===== src/rtl/dmem_pkg.sv =====
// Shared types for the data-memory arbiter: port identifiers and the request bundle.
package dmem_pkg;

   localparam int AW = 8;
   localparam int DW = 16;

   typedef enum logic {
      PORT_CORE = 1'b0,
      PORT_HOST = 1'b1
   } port_id_e;

   typedef struct packed {
      logic          wr;
      logic [AW-1:0] addr;
      logic [DW-1:0] wdata;
   } mem_req_t;

endpackage


===== src/rtl/dmem_rd_tracker.sv =====
// Read-return tracker: valid/owner tag shift register, RD_LAT cycles deep.
// Latency RD_LAT from issue to rvalid; no backpressure, one tag accepted per cycle.
module dmem_rd_tracker
   import dmem_pkg::*;
#(
   parameter int RD_LAT = 1
) (
   input  logic     clk,
   input  logic     rst_n,
   input  logic     issue_vld,
   input  port_id_e issue_own,
   output logic     core_rvalid,
   output logic     host_rvalid,
   output logic     pending
);

   logic [RD_LAT-1:0] vld;
   port_id_e          own [RD_LAT];

   always_ff @(posedge clk or negedge rst_n) begin
      if (!rst_n) begin
         vld <= '0;
         for (int i = 0; i < RD_LAT; i++) begin
            own[i] <= PORT_CORE;
         end
      end else begin
         vld[0] <= issue_vld;
         own[0] <= issue_own;
         for (int i = 1; i < RD_LAT; i++) begin
            vld[i] <= vld[i-1];
            own[i] <= own[i-1];
         end
      end
   end

   assign core_rvalid = vld[RD_LAT-1] && (own[RD_LAT-1] == PORT_CORE);
   assign host_rvalid = vld[RD_LAT-1] && (own[RD_LAT-1] == PORT_HOST);
   assign pending     = |vld;

endmodule


===== src/rtl/dmem_arbiter.sv =====
// Round-robin arbiter sharing one data RAM between core and host; host lock excludes core.
// Latency: Req to Gnt 1 cycle, Gnt to RValid RD_LAT; requesters hold Req until Gnt (no other backpressure).
module dmem_arbiter #(
   parameter int AW         = dmem_pkg::AW,
   parameter int DW         = dmem_pkg::DW,
   parameter int RD_LAT     = 1,
   parameter int HOST_FIRST = 1
) (
   input  logic          Clk,
   input  logic          Reset_n,
   input  logic          Core_Req,
   input  logic          Core_Wr,
   input  logic [AW-1:0] Core_Addr,
   input  logic [DW-1:0] Core_WData,
   output logic          Core_Gnt,
   output logic          Core_RValid,
   output logic [DW-1:0] Core_RData,
   input  logic          Host_Req,
   input  logic          Host_Wr,
   input  logic [AW-1:0] Host_Addr,
   input  logic [DW-1:0] Host_WData,
   input  logic          Host_Lock,
   output logic          Host_Gnt,
   output logic          Host_RValid,
   output logic [DW-1:0] Host_RData,
   output logic [AW-1:0] M_Addr,
   output logic          M_Wr,
   output logic [DW-1:0] M_WData,
   input  logic [DW-1:0] M_RData,
   output logic          Busy
);
   import dmem_pkg::*;

   port_id_e      rr_ptr;
   port_id_e      issue_own;
   logic          core_elig;
   logic          host_elig;
   logic          core_wins;
   logic          host_wins;
   logic          issue_rd;
   logic          rd_pending;
   logic [DW-1:0] core_rdata_q;
   logic [DW-1:0] host_rdata_q;

   // A request granted this cycle is consumed, so it sits out the next arbitration.
   assign core_elig = Core_Req && !Core_Gnt && !Host_Lock;
   assign host_elig = Host_Req && !Host_Gnt;
   assign host_wins = host_elig && (!core_elig || (rr_ptr == PORT_HOST));
   assign core_wins = core_elig && !host_wins;

   always_ff @(posedge Clk or negedge Reset_n) begin
      if (!Reset_n) begin
         Core_Gnt <= 1'b0;
         Host_Gnt <= 1'b0;
         M_Addr   <= '0;
         M_Wr     <= 1'b0;
         M_WData  <= '0;
         rr_ptr   <= (HOST_FIRST != 0) ? PORT_HOST : PORT_CORE;
      end else begin
         Core_Gnt <= core_wins;
         Host_Gnt <= host_wins;
         M_Wr     <= 1'b0;
         if (host_wins) begin
            M_Addr  <= Host_Addr;
            M_Wr    <= Host_Wr;
            M_WData <= Host_WData;
         end else if (core_wins) begin
            M_Addr  <= Core_Addr;
            M_Wr    <= Core_Wr;
            M_WData <= Core_WData;
         end
         if (core_elig && host_elig) begin
            rr_ptr <= (rr_ptr == PORT_HOST) ? PORT_CORE : PORT_HOST;
         end
      end
   end

   assign issue_rd  = (Core_Gnt || Host_Gnt) && !M_Wr;
   assign issue_own = Host_Gnt ? PORT_HOST : PORT_CORE;

   dmem_rd_tracker #(
      .RD_LAT (RD_LAT)
   ) u_rd_tracker (
      .clk         (Clk),
      .rst_n       (Reset_n),
      .issue_vld   (issue_rd),
      .issue_own   (issue_own),
      .core_rvalid (Core_RValid),
      .host_rvalid (Host_RValid),
      .pending     (rd_pending)
   );

   // Return data passes straight through in the RValid cycle, then is held.
   always_ff @(posedge Clk or negedge Reset_n) begin
      if (!Reset_n) begin
         core_rdata_q <= '0;
         host_rdata_q <= '0;
      end else begin
         if (Core_RValid) core_rdata_q <= M_RData;
         if (Host_RValid) host_rdata_q <= M_RData;
      end
   end

   assign Core_RData = Core_RValid ? M_RData : core_rdata_q;
   assign Host_RData = Host_RValid ? M_RData : host_rdata_q;
   assign Busy       = Core_Gnt || Host_Gnt || rd_pending;

endmodule

===== config.mk =====
export PLATFORM = ihp-sg13g2
export DESIGN_NAME = dmem_arbiter
export DESIGN_NICKNAME = d
export VERILOG_FILES = /design/src/rtl/dmem_pkg.sv /design/src/rtl/dmem_rd_tracker.sv /design/src/rtl/dmem_arbiter.sv
export SDC_FILE = /design/constraint.sdc
export NUM_CORES = 1
export LEC_CHECK = 0
export ABC_AREA = 1
export BUFFER_PORTS_ARGS = -buffer_cell sg13g2_buf_4
export CAP_MARGIN = 20
export CORE_ASPECT_RATIO = 1.75
export CORE_MARGIN = 30
export CORE_UTILIZATION = 44
export CTS_CLUSTER_DIAMETER = 50
export DETAILED_ROUTE_END_ITERATION = 8
export PLACE_DENSITY = 0.75
export SYNTH_ARGS = -nofsm -noshare
export SYNTH_HDL_FRONTEND = slang
export SYNTH_HIERARCHICAL = 1
export SYNTH_SLANG_ARGS = --single-unit
export TNS_END_PERCENT = 20

===== constraint.sdc =====
create_clock -name Clk -period 0.92 [get_ports Clk]
set_clock_uncertainty 0.1 [all_clocks]
set_input_delay 0.092 -clock Clk [delete_from_list [all_inputs] [get_ports Clk]]
set_output_delay 0.092 -clock Clk [all_outputs]
set_load 0.005 [all_outputs]

Word-level counts from Yosys, hierarchy flattened
Index checks and enable logic that the tools add are counted.
{"block": "totals", "reg_bits": 62, "inputBits": 71, "output_inout_bits": 62, "word_cells": 40}
{"block": "op_classes", "mux": 10, "bitwise_logic": 1, "n_reduce_logical": 19}
{"op": "16-bit 2-to-1 mux", "count": 4}
{"op": "8-bit 2-to-1 mux", "count": 2}
{"op": "1-bit logical AND", "count": 9}
{"op": "1-bit logical NOT", "count": 6}
{"op": "1-bit 2-to-1 mux", "count": 4}
{"op": "1-bit logical OR", "count": 3}
{"op": "2-bit nonzero test", "count": 1}
{"op": "1-bit inverter", "count": 1}

Logic depth before layout (Yosys ltp)
{"block": "logic_depth", "depth_word": 10, "mapped_depth": 7, "ltp_nobuf": 7}

Cells and area by module
Netlist, hierarchy kept.
{"module": "dmem_arbiter", "instances": 1, "cells_per_inst": 272, "area_each_um2": 5078.5}
{"module": "dmem_rd_tracker", "instances": 1, "cells_per_inst": 6, "area_each_um2": 134.3}

Least setup slack after synthesis
Ideal clock, no wire load.
{"block": "synth_path", "kind": "register to register", "from": "register u_rd_tracker.vld, in the netlist u_rd_tracker/pending", "to": "register core_rdata_q[10]", "setup_ns": 0.127, "arrival_ns": 0.747, "slack_ns": -0.054, "stages_incl_launch_ff": 6, "path_buffers": 2, "cell_sequence": "dfrbpq_1 -> inv_2 -> nor2_2 -> buf_2 -> buf_2 -> mux2_1"}
{"block": "synth_between", "elab_chain_cells": 2}
{"item": "start: declaration", "line_no": "dmem_rd_tracker.sv:17", "source": "logic [RD_LAT-1:0] vld;"}
{"item": "start signal: indexed assignment", "line_no": "dmem_rd_tracker.sv:30", "source": "vld[i] <= vld[i-1];"}
{"item": "1-bit logical AND", "line_no": "dmem_rd_tracker.sv:36", "source": "assign core_rvalid = vld[RD_LAT-1] && (own[RD_LAT-1] == PORT_CORE);"}
{"item": "named net Core_RValid", "line_no": "dmem_arbiter.sv:16", "source": "output logic Core_RValid,"}
{"item": "16-bit 2-to-1 mux"}
{"item": "named net Core_RData[10]", "line_no": "dmem_arbiter.sv:17", "source": "output logic [DW-1:0] Core_RData,"}
{"item": "end signal: assignment", "line_no": "dmem_arbiter.sv:99", "source": "if (Core_RValid) core_rdata_q <= M_RData;"}
{"item": "end: declaration", "line_no": "dmem_arbiter.sv:42", "source": "logic [DW-1:0] core_rdata_q;"}
The timed path passes the listed nets, and every way through them passes these cells.
A chain may end at the register's enable or synchronous reset.

Worst setup path in the final report
{"block": "layout_path", "from": "register u_rd_tracker.vld, in the netlist u_rd_tracker/pending", "to": "output port Core_RData[14]"}
{"block": "layout_between", "elab_chain_cells": 2}
{"item": "1-bit logical AND", "line_no": "dmem_rd_tracker.sv:36"}
{"item": "16-bit 2-to-1 mux"}
{"item": "end: declaration", "line_no": "dmem_arbiter.sv:17"}
Every way passes these cells.

==> results.ini <==
[run_status]
status=complete, but fails checks
violations=hold timing, fanout limit, setup timing

[detailed_routing]
routedWlPerCell_um=32.0
drt_iter0_markers=320
remaining_drc_errors=0
metal4WireLength_um=854
final_antenna_net_count=0
wl_metal2_um=9340
vias_per_cell=5.62
dr_total_vias=3020
first_pass_iters=6
routed_wl_um=17200
metal3_length_um=6950

[logic_synthesis]
syn_inst=278
synth-main-ff-cell=dfrbpq_1
synth.area.top_cells=dfrbpq_1 (58%), mux2_1 (11%), nand3_1 (8.7%), nand2_2 (4.8%), a21oi_1 (4.4%)
ys_seq_elements=62
synth_nets=349
synth-seq-area-share_pct=58.3
syn_area_per_cell_sq_um=18.8
synth_most_common_cell=dfrbpq_1
ys_top_cells_by_count=dfrbpq_1 (62), nand3_1 (50), mux2_1 (32), nand2_1 (31), inv_1 (27)
synth.top_cell.area_share_pct=58.3
synth_warnings=4
post-synth-top-area-cell=dfrbpq_1
synth_cell_types=17
syn_area_sq_um=5210

[grt]
grt_pass1_vias=3129
overflow=0
grt_pass1_wl_um=24700
grt_max_degree=17
grt_use_total_pct=8.05
antenna_found_initial=0

[sta]
clock.fmax_ghz=0.813
holdWs_ps=-82.0
finalCriticalPeriod_ps=1230
drv_fanout=1
final-hold-violation-count=30
final-max-slew-violation-count=0
slew_headroom_pct=89.5
rsz0062_at_grt=yes
period_share_pct=134
worst_slack_ps=-309
tightest_slew_ps=262
setup_viol=67

[clock_tree]
cts_sinks=62
ctsHoldBuffers=51
cts_tree=built
clk_latency_ps=290
max-clock-path-buffers=2
htree_levels=4
clk_pin_slew_ps=30
cts-buffers-inserted=17
clock-root-buffer=buf_8

[finish]
drive_above_1_share_pct=41.9
antennaDiodeCount=0
multi_input_area_sq_um=1820
syn2layout_area_growth_pct=81.8
design_area_sq_um=9480
nFillCells=374
seq_area_sq_um=3040
nets=608
final_cells=537

[critical_path]
worstPathArrival_ps=1040
critPathMaxFanout=4
crit_path_end_kind=output pin
path_depth=5
r2r_end=M_Addr[5]$_DFFE_PN0P_
rrSetupSlack_ps=-140
crit_buf_inv=3
critical_path_required_ps=730
cpLargestDelayFamily=buffers and inverters
slowest_delay_ps=200
start_kind=register
worst_path_max_delay_cell=dfrbpq_2
crit_type=register to output pin
rr_worst_depth=7
r2r_start=Host_Gnt$_DFF_PN0_
path_cells=inv_2 > nor2_2 > buf_2 > mux2_1 > buf_4

[floorplan]
die_height_um=204
coreArea_sq_um=11700
die-area_sq_um=29000
die_x_um=142
tap_cells=0
num_rows=38
start_util_pct=44.5
boundaryPins=133

[hold_path]
holdPathStages=2
min-delay-start=M_RData[5]
hold_class=input pin to register
hold_path_end=host_rdata_q[5]$_DFF_PN0_

[place]
placed_cell_area_sq_um=7660
place_congestion=0.586
io_buffer_count=132
detailed_place_hpwl_um=12100
placed_cells=457

[pwr]
p_total_mw=11.6
ir_drop_mv=13.4
powerDensity_nw_per_um2=1220
p_leak_nw=269

[job]
cap_violations=0

[per-stage QoR]
step           setup WS (ps)  utilization [%]  setup TNS (ps)
5_1_grt                 -398             80.9          -16870
4_1_cts                 -334             80.2          -11130
6_report                -309             80.9          -11440
3_5_place_dp           -91.6             65.4           -2320
2_1_floorplan          -7.49                -            -127
3_3_place_gp           -77.0             65.4           -1520
[flip-flops by register name, indices dropped and copies added (netlist names), 8 cells and up]
name and flops:
core_rdata_q 16, host_rdata_q 16, M_WData 16, M_Addr 8
[report_power, final]
| group | switching [mW] | internal (mW) |
|---|---|---|
| combinational | 1.13 | 1.86 |
| clock | 0.933 | 2.60 |
| sequential | 0.228 | 4.86 |
| total | 2.29 | 9.32 |
[layer usage]
metal / global-route usage [%] / up-vias / share of wire [%]
Metal1: - / 1493 / -
Metal2: 20.7 / 1372 / 54
Metal3: 11.9 / 151 / 41
Metal4: 0.604 / 4 / 5.0
Metal5: 0 / - / 0.064
[layout make-up]
type | instances | area share (%)
clock buffer | 17 | 7.91
clock inverter | 2 | 0.115
inverter | 31 | 2.05
multi-input combinational | 168 | 19.2
sequential | 62 | 32.1
timing repair buffer | 257 | 38.6
[cell usage in the layout (no fill, tap or decap)]
master,count
nand3b_1,1
buf_8,17
xor2_1,1
inv_2,2
dfrbpq_2,4
buf_1,36
nand2_1,31
a21oi_1,25
dlygate4sd3_1,51
buf_16,17
nor2_2,5
mux2_1,32
nand3_1,50
nand2_2,23
buf_2,14
dfrbpq_1,58
inv_1,27
inv_4,4
buf_4,139
[what timing repair did]
item / CTS / global route
setup buffers: 8 / 2
cloned: 0 / 0
resized for setup: 15 / 9
endpoints found under the setup margin: 74 / 79
pin swaps: 3 / 1
endpoints found under the hold margin: 63 / 30
[worst max path at each step]
stage                                   startpoint                       to
CTS                 u_rd_tracker/pending$_DFF_PN0_           Core_RData[14]
floorplan                       Host_Gnt$_DFF_PN0_  M_WData[10]$_DFFE_PN0P_
finish              u_rd_tracker/pending$_DFF_PN0_           Core_RData[14]
detailed placement              Core_Gnt$_DFF_PN0_  M_WData[12]$_DFFE_PN0P_
global placement                Host_Gnt$_DFF_PN0_   M_WData[8]$_DFFE_PN0P_
global route        u_rd_tracker/pending$_DFF_PN0_           Core_RData[14]
[logic make-up (layout without fill, tap and decap cells)]
kind of cell    count (synthesis)  in the layout  synth area share [%]
xor+xnor                        1              1                 0.278
buf+inv                        48            307                  7.00
flops                          62             62                  58.3
compound gates                 25             25                  4.35
mux                            32             32                  11.1
simple gates                  110            110                  19.0
Power figures use the tool's default switching activity.
